File: src/rtl/div_pkg.sv
// Shared types and constants for the iterative integer divider.
//   div_state_e       : divider control states
//   OP_DIV / OP_MOD   : ALU opcodes served by int_div_unit
//   DIV_WIDTH_DEFAULT : default operand width
package div_pkg;

    localparam int unsigned DIV_WIDTH_DEFAULT = 32;

    localparam logic [3:0] OP_DIV = 4'b0100;
    localparam logic [3:0] OP_MOD = 4'b0101;

    typedef enum logic [1:0] {
        IDLE = 2'b00,
        CALC = 2'b01,
        FIX  = 2'b10,
        DONE = 2'b11
    } div_state_e;

endpackage

File: src/rtl/div_step.sv
// One radix-2 restoring division step (combinational).
//   rem_i/quo_i : current partial remainder / quotient-dividend shift register
//   dsr_i       : divisor magnitude
//   rem_o/quo_o : values after shifting in one dividend bit and one quotient bit
module div_step #(
    parameter int unsigned WIDTH = 32
) (
    input  logic [WIDTH-1:0] rem_i,
    input  logic [WIDTH-1:0] quo_i,
    input  logic [WIDTH-1:0] dsr_i,
    output logic [WIDTH-1:0] rem_o,
    output logic [WIDTH-1:0] quo_o
);

    logic [WIDTH:0]   shifted;
    logic [WIDTH+1:0] trial;

    // Two guard bits so the trial sign is exact even for a full-width divisor.
    assign shifted = {rem_i, quo_i[WIDTH-1]};
    assign trial   = {1'b0, shifted} - {2'b00, dsr_i};

    // Both candidates are below the divisor, so the top bits are always zero.
    assign rem_o = trial[WIDTH+1] ? WIDTH'(shifted) : WIDTH'(trial);
    assign quo_o = {quo_i[WIDTH-2:0], ~trial[WIDTH+1]};

endmodule

File: src/rtl/int_div_unit.sv
// Iterative radix-2 restoring divide / modulo unit for the EX stage.
// One quotient bit per cycle; EX stalls on busy and consumes result on done.
// Optional build macro: INT_DIV_EARLY_OUT_EN (skip CALC when |dividend| < |divisor|).
// Ports:
//   clk, rst          : clock, asynchronous active-high reset
//   start             : issue request, accepted only in IDLE
//   op_mod, is_signed : 0=div/1=mod, signed operands
//   dividend, divisor : operands, latched at issue
//   busy              : combinational stall request
//   done              : one-cycle result-valid pulse
//   result            : quotient or remainder selected by latched op_mod
//   quotient, remainder, div_by_zero : raw results and zero-divisor flag
module int_div_unit
    import div_pkg::*;
#(
    parameter int unsigned WIDTH          = DIV_WIDTH_DEFAULT,
    parameter bit          SIGNED_DEFAULT = 1'b1
) (
    input  logic             clk,
    input  logic             rst,
    input  logic             start,
    input  logic             op_mod,
    input  logic             is_signed,
    input  logic [WIDTH-1:0] dividend,
    input  logic [WIDTH-1:0] divisor,
    output logic             busy,
    output logic             done,
    output logic [WIDTH-1:0] result,
    output logic [WIDTH-1:0] quotient,
    output logic [WIDTH-1:0] remainder,
    output logic             div_by_zero
);

    localparam int unsigned CNT_W = $clog2(WIDTH + 1);

    div_state_e       state_q, state_d;
    logic [CNT_W-1:0] cnt_q, cnt_d;
    logic             op_mod_q, op_mod_d;
    logic             signed_q, signed_d;
    logic             neg_quo_q, neg_quo_d;
    logic             neg_rem_q, neg_rem_d;
    logic [WIDTH-1:0] rem_q, rem_d;
    logic [WIDTH-1:0] quo_q, quo_d;
    logic [WIDTH-1:0] dsr_q, dsr_d;
    logic [WIDTH-1:0] quotient_q, quotient_d;
    logic [WIDTH-1:0] remainder_q, remainder_d;
    logic [WIDTH-1:0] result_q, result_d;
    logic             done_q, done_d;
    logic             dbz_q, dbz_d;

    logic             dvd_neg, dsr_neg;
    logic [WIDTH-1:0] dvd_mag, dsr_mag;
    logic [WIDTH-1:0] step_rem, step_quo;
    logic [WIDTH-1:0] fix_quo, fix_rem;

    div_step #(.WIDTH(WIDTH)) u_step (
        .rem_i (rem_q),
        .quo_i (quo_q),
        .dsr_i (dsr_q),
        .rem_o (step_rem),
        .quo_o (step_quo)
    );

    // Operand magnitudes; negating MIN wraps back to MIN, read as 2^(WIDTH-1).
    assign dvd_neg = is_signed & dividend[WIDTH-1];
    assign dsr_neg = is_signed & divisor[WIDTH-1];
    assign dvd_mag = dvd_neg ? -dividend : dividend;
    assign dsr_mag = dsr_neg ? -divisor  : divisor;

    // Sign correction, applied only when the operation was issued as signed.
    assign fix_quo = (signed_q & neg_quo_q) ? -quo_q : quo_q;
    assign fix_rem = (signed_q & neg_rem_q) ? -rem_q : rem_q;

    assign busy = ((state_q == IDLE) && start) || (state_q == CALC) || (state_q == FIX);

    // Next-state and datapath control.
    always_comb begin
        state_d     = state_q;
        cnt_d       = cnt_q;
        op_mod_d    = op_mod_q;
        signed_d    = signed_q;
        neg_quo_d   = neg_quo_q;
        neg_rem_d   = neg_rem_q;
        rem_d       = rem_q;
        quo_d       = quo_q;
        dsr_d       = dsr_q;
        quotient_d  = quotient_q;
        remainder_d = remainder_q;
        result_d    = result_q;
        done_d      = 1'b0;
        dbz_d       = dbz_q;

        unique case (state_q)
            IDLE: begin
                if (start) begin
                    op_mod_d  = op_mod;
                    signed_d  = is_signed;
                    neg_quo_d = dividend[WIDTH-1] ^ divisor[WIDTH-1];
                    neg_rem_d = dividend[WIDTH-1];
                    rem_d     = '0;
                    quo_d     = dvd_mag;
                    dsr_d     = dsr_mag;
                    cnt_d     = CNT_W'(WIDTH);
                    dbz_d     = 1'b0;
                    if (divisor == '0) begin
                        // Zero divisor: raw dividend passes through untouched.
                        state_d     = DONE;
                        done_d      = 1'b1;
                        dbz_d       = 1'b1;
                        quotient_d  = '1;
                        remainder_d = dividend;
                        result_d    = op_mod ? dividend : '1;
`ifdef INT_DIV_EARLY_OUT_EN
                    end else if (dvd_mag < dsr_mag) begin
                        state_d = FIX;
                        rem_d   = dvd_mag;
                        quo_d   = '0;
`endif
                    end else begin
                        state_d = CALC;
                    end
                end
            end
            CALC: begin
                rem_d = step_rem;
                quo_d = step_quo;
                cnt_d = cnt_q - CNT_W'(1);
                if (cnt_q == CNT_W'(1)) begin
                    state_d = FIX;
                end
            end
            FIX: begin
                quotient_d  = fix_quo;
                remainder_d = fix_rem;
                result_d    = op_mod_q ? fix_rem : fix_quo;
                done_d      = 1'b1;
                state_d     = DONE;
            end
            DONE: begin
                state_d = IDLE;
            end
            default: begin
                state_d = IDLE;
            end
        endcase
    end

    // State and output registers.
    always_ff @(posedge clk or posedge rst) begin
        if (rst) begin
            state_q     <= IDLE;
            cnt_q       <= '0;
            op_mod_q    <= 1'b0;
            signed_q    <= SIGNED_DEFAULT;
            neg_quo_q   <= 1'b0;
            neg_rem_q   <= 1'b0;
            rem_q       <= '0;
            quo_q       <= '0;
            dsr_q       <= '0;
            quotient_q  <= '0;
            remainder_q <= '0;
            result_q    <= '0;
            done_q      <= 1'b0;
            dbz_q       <= 1'b0;
        end else begin
            state_q     <= state_d;
            cnt_q       <= cnt_d;
            op_mod_q    <= op_mod_d;
            signed_q    <= signed_d;
            neg_quo_q   <= neg_quo_d;
            neg_rem_q   <= neg_rem_d;
            rem_q       <= rem_d;
            quo_q       <= quo_d;
            dsr_q       <= dsr_d;
            quotient_q  <= quotient_d;
            remainder_q <= remainder_d;
            result_q    <= result_d;
            done_q      <= done_d;
            dbz_q       <= dbz_d;
        end
    end

    assign done        = done_q;
    assign div_by_zero = dbz_q;
    assign quotient    = quotient_q;
    assign remainder   = remainder_q;
    assign result      = result_q;

endmodule

File: config.mk
export PLATFORM = ihp-sg13g2
export DESIGN_NAME = int_div_unit
export DESIGN_NICKNAME = d
export VERILOG_FILES = /design/src/rtl/div_pkg.sv /design/src/rtl/div_step.sv /design/src/rtl/int_div_unit.sv
export SDC_FILE = /design/constraint.sdc
export NUM_CORES = 1
export LEC_CHECK = 0
export BUFFER_PORTS_ARGS = -buffer_cell sg13g2_buf_2
export CAP_MARGIN = 15
export CORE_MARGIN = 25
export CORE_UTILIZATION = 30
export DETAILED_ROUTE_END_ITERATION = 8
export PLACE_DENSITY = 0.45
export SYNTH_ARGS = -nofsm -noshare
export SYNTH_HDL_FRONTEND = slang
export SYNTH_SLANG_ARGS = --single-unit
File: constraint.sdc
create_clock -name clk -period 10 [get_ports clk]
set_clock_uncertainty 0.1 [all_clocks]
set_input_delay 3 -clock clk [delete_from_list [all_inputs] [get_ports clk]]
set_output_delay 3 -clock clk [all_outputs]
set_load 0.02 [all_outputs]
# Word-level counts from Yosys, hierarchy flattened
# Cells that the tools add are included.
# Widths: inputs -> output; s select.
[word_totals] mem_count=0 inputBits=69 latch_bits=0 register_bits=206 output_inout_bits=99 rom_bits=0 wordCells=73 ramBits=0
[op_classes] mux=29 n_addsub=6 n_bitwise=6 shift=0 reduce_logical=11 eq_ne=7 n_lt_le_gt_ge=0 mul=0 n_div=0
[op_table] cell="$mux 32" n=15
[op_table] cell="$pmux 32 s2" n=5
[op_table] cell="$neg 32->32" n=4
[op_table] cell="$sub 33x32->34" n=1
[op_table] cell="$logic_not 32->1" n=1
[op_table] cell="$pmux 6 s2" n=1
[op_table] cell="$pmux 2 s4" n=1
[op_table] cell="$eq 6x1->1 const B" n=1
[op_table] cell="$mux 2" n=3
[op_table] cell="$mux 6" n=1
[op_table] cell="$reduce_and 2->1" n=3
[op_table] cell="$sub 6x1->6 const B" n=1
[op_table] cell="$and 1x1->1" n=4
[op_table] cell="$eq 2x2->1 const B" n=2
[op_table] cell="$ne 2x1->1 const B" n=2
[op_table] cell="$reduce_bool 2->1" n=2
[op_table] cell="$reduce_and 3->1" n=1
[op_table] cell="$eq 2x1->1 const B" n=1
[op_table] cell="$logic_not 2->1" n=1
[op_table] cell="$logic_or 1x1->1" n=2
[op_table] cell="$mux 1" n=2
[op_table] cell="$ne 2x2->1 const B" n=1
[op_table] cell="$pmux 1 s2" n=1
[op_table] cell="$logic_and 1x1->1" n=1
[op_table] cell="2 further kinds" n=2

# Longest topological paths before layout
# Gate-level depths: netlist of the first run.
[depth] word_depth=4 ltp_mapped=19

# Modules after synthesis
# Synthesis of the first run repeated with hierarchy kept, for this count alone.
[hier_totals] cells_unflattened=1766 hier_area_um2=25912.1
[modules_own_cells] module="int_div_unit" area_each_um2=22258.1 seq_area_each_um2=10091.7 n_inst=1 cells_per_inst=1398
[modules_own_cells] module="div_step" area_each_um2=3654.1 seq_area_each_um2=0.0 n_inst=1 cells_per_inst=368

# Least setup slack after synthesis of the first run
# OpenSTA, ideal clock, no wires.
[synth_path] path_type="input -> output" from="in start" to="out busy" path_slack_ns=3.242 t_arrival_ns=3.658 n_path_buf=3 cell_stages=5 path_cell_list="buf_1 -> o21ai_1 -> buf_1 -> buf_1 -> nand2_1"
[synth_via] elab_chain_cells=3
[synth_lines] element="start, declared" line_no="int_div_unit.sv:21" text="input logic start,"
[synth_lines] element="$logic_and 1x1->1" line_no="int_div_unit.sv:74" text="assign busy = ((state_q == IDLE) && start) || (state_q == CALC) || (state_q == FIX);"
[synth_lines] element="$logic_or 1x1->1 (2 in a row)" line_no="int_div_unit.sv:74"
[synth_lines] element="end, declared" line_no="int_div_unit.sv:26" text="output logic busy,"
# Every way passes these cells.

# Worst setup path in the final report of the first run
# Same ends and word-level chain as after synthesis.

==> impl_metrics.py, run 1 <==
metrics = {
    "status": {
        "status": "complete, no violations",
    },
    "flow_run": {
        "maxCapViolCount": 0,
    },
    "sta": {
        "fin_crit_sh_pct": 70.4,
        "clock.fmax_mhz": 142,
        "post-route-min-period_ns": 7.04,
        "drv_fanout": 0,
        "rsz0062_at_grt": "no",
        "setup_viol": 0,
        "hold_viol_final": 0,
        "setup_tns_ns": 0,
        "worstMarginPinSlew_ns": 0.509,
        "relSlewSlack_pct": 79.7,
        "slew_violations": 0,
    },
    "logic_synthesis": {
        "synthesis.area_um2": 25900,
        "yosysWarnings": 1,
        "ys_ff_latch": 206,
        "synth_ff_type": "dfrbpq_1",
        "synth_cells": 1851,
        "synth_cell_type_count": 35,
        "synth_nets": 1920,
        "syn_avg_cell_area_um2": 14.0,
        "ys_seq_area_share_pct": 39.0,
    },
    "routing": {
        "postRouteAntennaNets": 0,
        "drc": 0,
        "wl_metal3_um": 31600,
        "post_drt_wl_per_cell_um": 33.0,
        "drt_wl_total_um": 64400,
        "metal2Wirelength_um": 31700,
        "dr.pass1.iters": 4,
        "routed.top_layer": "Metal4",
        "num_vias": 12400,
        "viasPerCell": 6.38,
        "metal4_length_um": 1070,
        "drtIter0Drc": 511,
    },
    "critical_path": {
        "worstSetupPathType": "in2out",
        "cp_max_fo": 8,
        "crit_start": "start",
        "cp.arrival_ns": 3.94,
        "reg2reg_depth": 17,
        "required_ns": 6.90,
        "crit_slowest_cell": "o21ai_1",
        "slowest_delay_ns": 0.41,
        "start_kind": "primary input",
        "r2r_slack_ns": 6.47,
        "cp_num_buf_inv": 2,
        "path_cells": "buf_2 > o21ai_1 > nand2_1 > buf_2",
        "worst-path-stages": 4,
        "endpoint_kind": "output port",
        "crit_top_cell": "buf_2",
        "cp-endpoint": "busy",
        "rr_startpoint": "rem_q[1]$_DFFE_PP0P_",
        "cpLargestDelayFamily": "compound AO/OA/AOI/OAI gates",
        "r2r_end": "rem_q[2]$_DFFE_PP0P_",
    },
    "power_and_ir_drop": {
        "combPwrFrac_pct": 42.1,
        "clkPwrFrac_pct": 16.3,
        "p_int_w": 0.00293,
        "power_density_nw_per_um2": 164,
        "sw_frac_of_total_pct": 35.6,
        "seqPwrFrac_pct": 41.7,
        "ir_drop_mv": 5.24,
        "p_leak_nw": 3700,
        "p_sw_w": 0.00162,
    },
    "worst_hold_path": {
        "hp-class": "reg2reg",
    },
    "die": {
        "die_w_um": 344,
        "ios": 168,
        "fp-row-count": 77,
        "taps": 0,
        "core_area_um2": 85200,
        "dieArea_um2": 118000,
        "die_h_um": 344,
        "start_util_pct": 30.3,
    },
    "placed_design": {
        "io_buffers": 167,
        "gp_congestion": 0.526,
        "place_area_um2": 26400,
        "dp_hpwl_um": 52400,
    },
    "finish": {
        "drive_gt1_share_pct": 11.2,
        "layout_common_cells": "o21ai_1, dfrbpq_1, nand2_1",
        "n_antenna_cell": 0,
        "synthToLayoutAreaGrowth_pct": 7.73,
        "layout_commonest_cell": "o21ai_1",
        "nNetsFinal": 2020,
        "fin_area_um2": 27900,
    },
    "cts": {
        "cts_tree": "done",
        "cts_made_buffers": 31,
        "clk_path_buf_depth": 3,
        "cts-root-buf": "buf_16",
        "path_clk_slew_ns": 0.02,
        "ctsResizeCount": 0,
        "clock_latency_ns": 0.26,
        "postCtsSetupBuffers": 0,
        "htree_levels": 2,
        "cts_sinks": 206,
        "cts.hold.buffers_added": 0,
    },
    "grt": {
        "antenna_found_initial": 0,
        "grt.total_usage_pct": 7.00,
        "grt_pass1_vias": 13000,
        "grt-ovfl-total": 0,
        "grt_pass1_wl_um": 95500,
        "grt_max_degree": 9,
    },
}
## synth_stat cells, types with 4 or more instances
cell type  instances  area, µm²
a21o_1            16        203
a21oi_1          118       1070
a221oi_1          24        348
a22oi_1           62        673
and2_1            30        272
and3_1             6       76.2
and4_1             4       58.1
buf_1            194       1410
buf_2             31        281
buf_4             24        348
buf_8              4       94.3
dfrbpq_1         206      10100
inv_1             92        501
mux2_1            29        526
nand2_1          183       1330
nand2b_1          59        535
nand3_1           30        272
nand3b_1          14        178
nand4_1           19        207
nor2_1           148       1070
nor2b_1           49        445
nor3_1            42        381
nor4_1            10        109
nor4_2            13        283
o21ai_1          229       2080
or2_1             14        127
or3_1             12        152
or4_1              9        131
xnor2_1          118       1710
xor2_1            57        827
## power by group through the flow
| stage | Clock [W] | Sequential (W) | Combinational, W |
|---|---|---|---|
| detailed placement | 0 | 0.00191 | 0.00193 |
| finish | 0.000741 | 0.00190 | 0.00192 |
| CTS | 0.000748 | 0.00190 | 0.00194 |
| global placement | 0 | 0.00191 | 0.00192 |
| global route | 0.000779 | 0.00194 | 0.00216 |
| floorplan | 0 | 0.00183 | 0.00151 |
## layer usage
| metal | vias to the layer above | track usage, % |
|---|---|---|
| Metal4 | 0 | 0 |
| Metal5 | - | 0 |
| Metal3 | 146 | 12.4 |
| Metal1 | 6481 | - |
| Metal2 | 5820 | 15.9 |
## state kept, by name (all words and copies together) (netlist names), 2 cells and up
| signal | count |
|---|---|
| dsr_q | 32 |
| quotient | 32 |
| rem_q | 32 |
| remainder | 32 |
| state_q | 2 |
| quo_q | 32 |
| cnt_q | 6 |
| result | 32 |
## per-stage QoR
stage / hold WS, ns / utilization, % / instances / power [W] / setup WS (ns)
2_1_floorplan: 0.170 / - / 1851 / 0.00333 / 3.20
3_3_place_gp: 0.173 / 30.9 / 1918 / 0.00383 / 3.00
3_5_place_dp: 0.176 / 30.9 / 1918 / 0.00384 / 2.92
4_1_cts: 0.184 / 32.7 / 1952 / 0.00459 / 2.92
5_1_grt: 0.192 / 32.7 / 1952 / 0.00488 / 2.87
6_report: 0.179 / 32.7 / 1952 / 0.00456 / 2.96
## worst min-delay path by stage
| stage | cells past startpoint | slack [ns] | from | to |
|---|---|---|---|---|
| after floorplan | 2 | 0.17 | neg_quo_q$_DFFE_PP0P_ | neg_quo_q$_DFFE_PP0P_ |
| after global placement | 2 | 0.17 | remainder[13]$_DFFE_PP0P_ | remainder[13]$_DFFE_PP0P_ |
| after detailed placement | 2 | 0.18 | remainder[11]$_DFFE_PP0P_ | remainder[11]$_DFFE_PP0P_ |
| after CTS | 2 | 0.18 | remainder[11]$_DFFE_PP0P_ | remainder[11]$_DFFE_PP0P_ |
| after global routing | 2 | 0.19 | remainder[15]$_DFFE_PP0P_ | remainder[15]$_DFFE_PP0P_ |
| final | 2 | 0.18 | remainder[25]$_DFFE_PP0P_ | remainder[25]$_DFFE_PP0P_ |
## logic make-up after synthesis
| logic type | after synthesis | share of synthesized area (%) |
|---|---|---|
| AND/OR/NAND/NOR | 646 | 22.0 |
| AO/OA/AOI/OAI | 449 | 16.9 |
| buffers and inverters | 346 | 10.2 |
| flip-flops | 206 | 39.0 |
| XOR/XNOR | 175 | 9.82 |
| multiplexers | 29 | 2.03 |
## worst reg2reg max path: cells and delay by family (launching register included)
family,cells,stage delay [ns]
compound gates,6,1.14
buf+inv,5,1.01
simple gates,5,0.76
flops,1,0.30
xor+xnor,1,0.10
## area by class of cell
type,count,area [µm²]
timing repair buffer,320,2630
inverter,93,512
fill,5723,57400
clock buffer,33,1500
multi-input combinational,1299,13100
clock inverter,1,7.26
sequential,206,10100
No activity file was read; power rests on OpenSTA's default activity.
==> run 2: changes to the inputs <==
--- a/config.mk
+++ b/config.mk
@@ -10,7 +10,7 @@
 export CORE_MARGIN = 25
 export CORE_UTILIZATION = 30
 export DETAILED_ROUTE_END_ITERATION = 8
-export PLACE_DENSITY = 0.45
+export PLACE_DENSITY = 0.47
 export SYNTH_ARGS = -nofsm -noshare
 export SYNTH_HDL_FRONTEND = slang
 export SYNTH_SLANG_ARGS = --single-unit
==> constraint.sdc (replaced) <==
create_clock -name clk -period 5.7 [get_ports clk]
set_clock_uncertainty 0.1 [all_clocks]
set_input_delay 1.71 -clock clk [delete_from_list [all_inputs] [get_ports clk]]
set_output_delay 1.71 -clock clk [all_outputs]
set_load 0.02 [all_outputs]
==> run 2 against run 1 <==
Die area is the same. Core utilization grew 0.094 points. Clock power grew 75%. Count of clock-buffer cells in the layout is the same. Non-clock buffer count grew 10. Global-route usage is essentially flat. Setup slack lost 2.0 ns. First-iteration DRC count grew 3.5%. Critical endpoint is now result[11]$_DFFE_PP0P_. Wire length grew 0.41%. Hold slack is the same. Highest routed layer unchanged. Sequential cell count is the same. Largest power group unchanged. Sequential power grew 76%.
==> impl_metrics.py, run 2 (same netlist as run 1, synthesis figures left out) <==
metrics = {
    "critical_path": {
        "reg2reg_depth": 16,
        "start_kind": "primary input",
        "required_ns": 5.73,
        "endpoint_kind": "register",
        "cp_max_fo": 8,
        "worstSetupPathType": "in2reg",
        "cp.arrival_ns": 4.77,
    },
    "sta": {
        "worst_slack_ns": 0.955,
        "relSlewSlack_pct": 79.3,
        "rsz0062_at_grt": "no",
        "clock.fmax_mhz": 211,
        "setup_viol": 0,
        "post-route-min-period_ns": 4.74,
        "hold_viol_final": 0,
        "setup_tns_ns": 0,
        "slew_violations": 0,
        "fin_crit_sh_pct": 83.2,
        "drv_fanout": 0,
        "worstMarginPinSlew_ns": 0.518,
    },
    "finish": {
        "synthToLayoutAreaGrowth_pct": 8.03,
        "drive_gt1_share_pct": 11.2,
        "layout_commonest_cell": "o21ai_1",
        "n_antenna_cell": 0,
        "layout_common_cells": "o21ai_1, dfrbpq_1, nand2_1",
        "nNetsFinal": 2030,
    },
    "die": {
        "taps": 0,
        "ios": 168,
        "core_area_um2": 85200,
        "fp-row-count": 77,
        "start_util_pct": 30.3,
        "die_h_um": 344,
        "die_w_um": 344,
        "dieArea_um2": 118000,
    },
    "cts": {
        "cts.hold.buffers_added": 0,
        "cts_sinks": 206,
        "cts_made_buffers": 31,
        "postCtsSetupBuffers": 0,
        "clock_latency_ns": 0.26,
        "clk_path_buf_depth": 3,
        "cts_tree": "done",
        "ctsResizeCount": 0,
        "htree_levels": 2,
        "cts-root-buf": "buf_16",
        "path_clk_slew_ns": 0.03,
    },
    "placed_design": {
        "io_buffers": 167,
        "dp_hpwl_um": 52800,
        "gp_congestion": 0.526,
        "pre_cts_slack_ns": 0.609,
    },
    "routing": {
        "post_drt_wl_per_cell_um": 32.9,
        "wl_metal3_um": 31100,
        "num_vias": 12600,
        "viasPerCell": 6.43,
        "metal4_length_um": 1150,
        "metal2Wirelength_um": 32400,
        "drtIter0Drc": 529,
        "dr.pass1.iters": 5,
        "postRouteAntennaNets": 0,
        "drc": 0,
        "drt_wl_total_um": 64600,
    },
    "grt": {
        "grt-ovfl-total": 0,
        "grt_pass1_vias": 12900,
        "grt_pass1_wl_um": 95000,
        "grt.total_usage_pct": 6.96,
        "antenna_found_initial": 0,
        "grt_max_degree": 9,
    },
    "worst_hold_path": {
        "hold_depth": 2,
        "hp-class": "reg2reg",
    },
    "flow_run": {
        "maxCapViolCount": 0,
    },
    "power_and_ir_drop": {
        "ir_drop_mv": 5.81,
        "power_density_nw_per_um2": 287,
        "p_leak_nw": 3700,
    },
    "status": {
        "status": "complete, no violations",
    },
}
run 2: layout make-up:
type | count | area (µm²)
Clock buffer | 33 | 1500
Timing Repair Buffer | 330 | 2710
Clock inverter | 1 | 7.26
Sequential cell | 206 | 10100
Fill cell | 5702 | 57300
Inverter | 93 | 512
Multi-Input combinational cell | 1299 | 13100
run 2: routing by layer:
| layer | vias to the layer above | share of wire [%] | track usage (%) |
|---|---|---|---|
| Metal5 | - | 0 | 0 |
| Metal2 | 5948 | 50 | 16.0 |
| Metal3 | 182 | 48 | 12.2 |
| Metal4 | 0 | 1.8 | 0.0648 |
| Metal1 | 6494 | - | - |
run 2: path summary, 6_finish.rpt:
| kind | endpoint | slack [ns] | start |
|---|---|---|---|
| min in group asynchronous | quo_q[30]$_DFFE_PP0P_ | 1.72 | rst |
| hold / removal | remainder[23]$_DFFE_PP0P_ | 0.18 | remainder[23]$_DFFE_PP0P_ |
| setup reg to reg | rem_q[1]$_DFFE_PP0P_ | 2.42 | rem_q[1]$_DFFE_PP0P_ |
| max in group asynchronous | dsr_q[1]$_DFFE_PP0P_ | 2.69 | rst |
| setup / recovery | result[11]$_DFFE_PP0P_ | 0.96 | divisor[0] |
| hold reg to reg | remainder[23]$_DFFE_PP0P_ | 0.18 | remainder[23]$_DFFE_PP0P_ |
run 2: where the power goes:
| part | internal (W) | switching (W) |
|---|---|---|
| Combinational | 0.00141 | 0.00197 |
| Sequential | 0.00289 | 0.000443 |
| Clock | 0.000843 | 0.000453 |
| Total | 0.00514 | 0.00287 |
run 2: stage by stage:
| step | std cells | util, % | hold slack (ns) | power [W] | area (µm²) |
|---|---|---|---|---|---|
| 3_3_place_gp | 1928 | 31.0 | 0.176 | 0.00673 | 26400 |
| 5_1_grt | 1962 | 32.8 | 0.199 | 0.00856 | 27900 |
| 4_1_cts | 1962 | 32.8 | 0.184 | 0.00808 | 27900 |
| 2_1_floorplan | 1851 | - | 0.170 | 0.00585 | 25900 |
| 3_5_place_dp | 1928 | 31.0 | 0.176 | 0.00676 | 26400 |
| 6_report | 1962 | 32.8 | 0.179 | 0.00802 | 27900 |
run 2: worst max-delay path, stage by stage:
cell     delay (ns)
buf_2          0.08
nor4_2         0.16
nor2b_2        0.16
nand4_1        0.29
or3_1          0.21
nor4_2         0.19
nand4_1        0.42
nor4_2         0.33
a21oi_1        0.12
or2_1          0.19
inv_4          0.06
nand3_1        0.30
buf_4          0.20
buf_1          0.16
o21ai_1        0.13
a21oi_1        0.05
==> run 3: changes to the inputs <==
--- a/config.mk
+++ b/config.mk
@@ -5,12 +5,13 @@
 export SDC_FILE = /design/constraint.sdc
 export NUM_CORES = 1
 export LEC_CHECK = 0
+export ABC_AREA = 1
 export BUFFER_PORTS_ARGS = -buffer_cell sg13g2_buf_2
 export CAP_MARGIN = 15
 export CORE_MARGIN = 25
 export CORE_UTILIZATION = 30
 export DETAILED_ROUTE_END_ITERATION = 8
-export PLACE_DENSITY = 0.47
+export PLACE_DENSITY = 0.46
 export SYNTH_ARGS = -nofsm -noshare
 export SYNTH_HDL_FRONTEND = slang
 export SYNTH_SLANG_ARGS = --single-unit
==> constraint.sdc (replaced) <==
create_clock -name clk -period 4.8 [get_ports clk]
set_clock_uncertainty 0.1 [all_clocks]
set_input_delay 1.44 -clock clk [delete_from_list [all_inputs] [get_ports clk]]
set_output_delay 1.44 -clock clk [all_outputs]
set_load 0.02 [all_outputs]
==> run 3 against run 2 <==
Design area down 3.7%. Sequential cell count unchanged. Non-clock buffer count down 10. Sequential share of layout area up 1.4 points. Via count down 8.1%. Die area down 7.1%. Combinational power down 54%. Wire length down 8.8%. Setup slack worse by 0.65 ns. Critical endpoint is now remainder[14]$_DFFE_PP0P_.
==> impl_metrics.py, run 3 <==
metrics = {
    "status": {
        "status": "complete, no violations",
    },
    "logic_synthesis": {
        "synthMuxAreaShare_pct": 0.842,
        "synth_ff_type": "dfrbpq_1",
        "ys_ff_latch": 206,
        "synth_cell_type_count": 37,
        "synthesis.area_um2": 23700,
        "synth_xor_area_share_pct": 9.12,
        "synth_top_area_cell": "dfrbpq_1",
        "ys_top_cells_by_count": "nand2_1, nor2_1, dfrbpq_1",
        "synthSimpleGateAreaFrac_pct": 22.2,
        "synth_compound_area_share_pct": 17.2,
        "synth_cells": 1701,
        "yosysWarnings": 1,
        "yosysMostFrequentCell": "nand2_1",
        "synth_top_area_share_pct": 42.6,
        "synth_nets": 1770,
        "syn_avg_cell_area_um2": 13.9,
        "synth.area.top_cells": "dfrbpq_1, nand2_1, o21ai_1",
        "ys_seq_area_share_pct": 42.6,
        "synth_comb_area_leader": "simple AND/OR/NAND/NOR gates",
    },
    "critical_path": {
        "cp_max_fo": 8,
        "reg2reg_depth": 36,
        "cp.arrival_ns": 4.51,
        "slowest_delay_ns": 0.21,
        "start_kind": "primary input",
        "crit_start": "divisor[2]",
        "endpoint_kind": "register",
        "required_ns": 4.82,
        "worstSetupPathType": "in2reg",
        "rr_startpoint": "rem_q[0]$_DFFE_PP0P_",
        "crit_slowest_cell": "or3_1",
    },
    "sta": {
        "relSlewSlack_pct": 78.6,
        "drv_fanout": 0,
        "worstMarginPinSlew_ns": 0.537,
        "setup_viol": 0,
        "rsz0062_at_grt": "no",
        "setup_tns_ns": 0,
        "hold_viol_final": 0,
        "clock.fmax_mhz": 223,
        "fin_crit_sh_pct": 93.6,
        "worst_slack_ns": 0.307,
        "slew_violations": 0,
        "post-route-min-period_ns": 4.49,
    },
    "power_and_ir_drop": {
        "ir_drop_mv": 6.69,
        "power_density_nw_per_um2": 221,
        "p_leak_nw": 3260,
    },
    "grt": {
        "grtUsagemetal2_pct": 15.9,
        "grt-busiest-layer": "Metal2",
        "grt.total_usage_pct": 6.96,
        "antenna_found_initial": 0,
        "grt_pass1_vias": 12400,
        "metal3_usage_pct": 12.2,
        "grt-ovfl-total": 0,
        "grt_max_degree": 9,
        "gr-usage-metal4_pct": 0,
        "grt_pass1_wl_um": 87400,
    },
    "die": {
        "core_area_um2": 77400,
        "start_util_pct": 30.7,
        "dieArea_um2": 110000,
        "ios": 168,
        "fp-row-count": 73,
        "die_w_um": 331,
        "taps": 0,
        "die_h_um": 331,
    },
    "finish": {
        "layout_commonest_cell": "nand2_1",
        "multi_input_area_um2": 11700,
        "num-fill-cells": 5173,
        "layout_common_cells": "nand2_1, nor2_1, dfrbpq_1",
        "drive_gt1_share_pct": 14.2,
        "nNetsFinal": 2023,
        "regArea_um2": 10100,
        "fin_area_um2": 26900,
        "synthToLayoutAreaGrowth_pct": 13.5,
        "n_antenna_cell": 0,
    },
    "cts": {
        "cts_made_buffers": 31,
        "clk_path_buf_depth": 3,
        "cts_tree": "done",
        "postCtsSetupBuffers": 0,
        "htree_levels": 2,
        "clock_latency_ns": 0.26,
        "ctsResizeCount": 0,
        "cts.hold.buffers_added": 0,
        "cts_sinks": 206,
        "path_clk_slew_ns": 0.02,
        "cts-root-buf": "buf_16",
    },
    "worst_hold_path": {
        "hp-class": "reg2reg",
        "holdCritStartpoint": "result[4]$_DFFE_PP0P_",
        "hold_depth": 2,
    },
    "routing": {
        "drc": 0,
        "viasPerCell": 5.94,
        "num_vias": 11600,
        "post_drt_wl_per_cell_um": 30.2,
        "drtIter0Drc": 565,
        "dr.pass1.iters": 5,
        "drt_wl_total_um": 59000,
        "postRouteAntennaNets": 0,
    },
    "placed_design": {
        "pre_cts_slack_ns": 0.0106,
        "dp_hpwl_um": 49100,
        "gp_congestion": 0.502,
        "io_buffers": 167,
        "place_area_um2": 25400,
    },
    "flow_run": {
        "maxCapViolCount": 0,
    },
}
-- run 3: changes by cell type after synthesis, moves of 28 or more --
cell     delta
nand2_1    +85
and2_1     -28
inv_1      +63
o21ai_1    -43
nor2_1     +59
nor2_2     +28
buf_2      -28
buf_1     -119
-- run 3: routing by layer --
layer,vias up,wire [µm]
Metal1,6211,-
Metal2,5257,29900
Metal3,135,28200
Metal4,2,824
Metal5,-,14
-- run 3: worst max-delay path, delay by kind of cell --
| family | cells | cell delay [ns] |
|---|---|---|
| buffers and inverters | 5 | 0.47 |
| and+or+nand+nor | 26 | 2.35 |
| AOI/OAI and AO/OA | 2 | 0.23 |
-- run 3: kinds of logic (layout without fill, tap and decap cells) --
kind of cell	Yosys count	count (layout)
DFF	206	206
AOI/OAI and AO/OA	421	421
xor gates and xnor gates	149	149
buffers and inverters	264	518
muxes	11	11
and+or+nand+nor	650	650
-- run 3: cell type report --
| type | count | area share [%] |
|---|---|---|
| Clock buffer | 33 | 5.56 |
| Clock inverter | 1 | 0.0270 |
| Sequential cell | 206 | 37.5 |
| Inverter | 164 | 3.47 |
| Multi-Input combinational cell | 1231 | 43.5 |
| Timing Repair Buffer | 320 | 9.97 |
-- run 3: worst paths after layout --
kind | end | slack (ns)
worst min-delay path | result[4]$_DFFE_PP0P_ | 0.19
worst max register to register | rem_q[0]$_DFFE_PP0P_ | 1.31
worst min register to register | result[4]$_DFFE_PP0P_ | 0.19
worst max-delay path | remainder[14]$_DFFE_PP0P_ | 0.31
min in group asynchronous | result[22]$_DFFE_PP0P_ | 1.62
max in group asynchronous | quotient[24]$_DFFE_PP0P_ | 2.21
-- run 3: metrics by stage --
step           instances  hold WS, ns  utilization [%]  total power, W
2_1_floorplan       1701        0.168                -         0.00398
3_3_place_gp        1921        0.181             32.8         0.00442
3_5_place_dp        1921        0.183             32.8         0.00443
4_1_cts             1955        0.191             34.8         0.00598
5_1_grt             1955        0.197             34.8         0.00628
6_report            1955        0.186             34.8         0.00595
-- run 3: where the power goes --
| part | switching, W | internal [W] | total (W) |
|---|---|---|---|
| logic | 0.000961 | 0.000602 | 0.00156 |
| registers | 0.000196 | 0.00264 | 0.00284 |
| clock network | 0.000546 | 0.00100 | 0.00155 |
| total | 0.00170 | 0.00425 | 0.00595 |
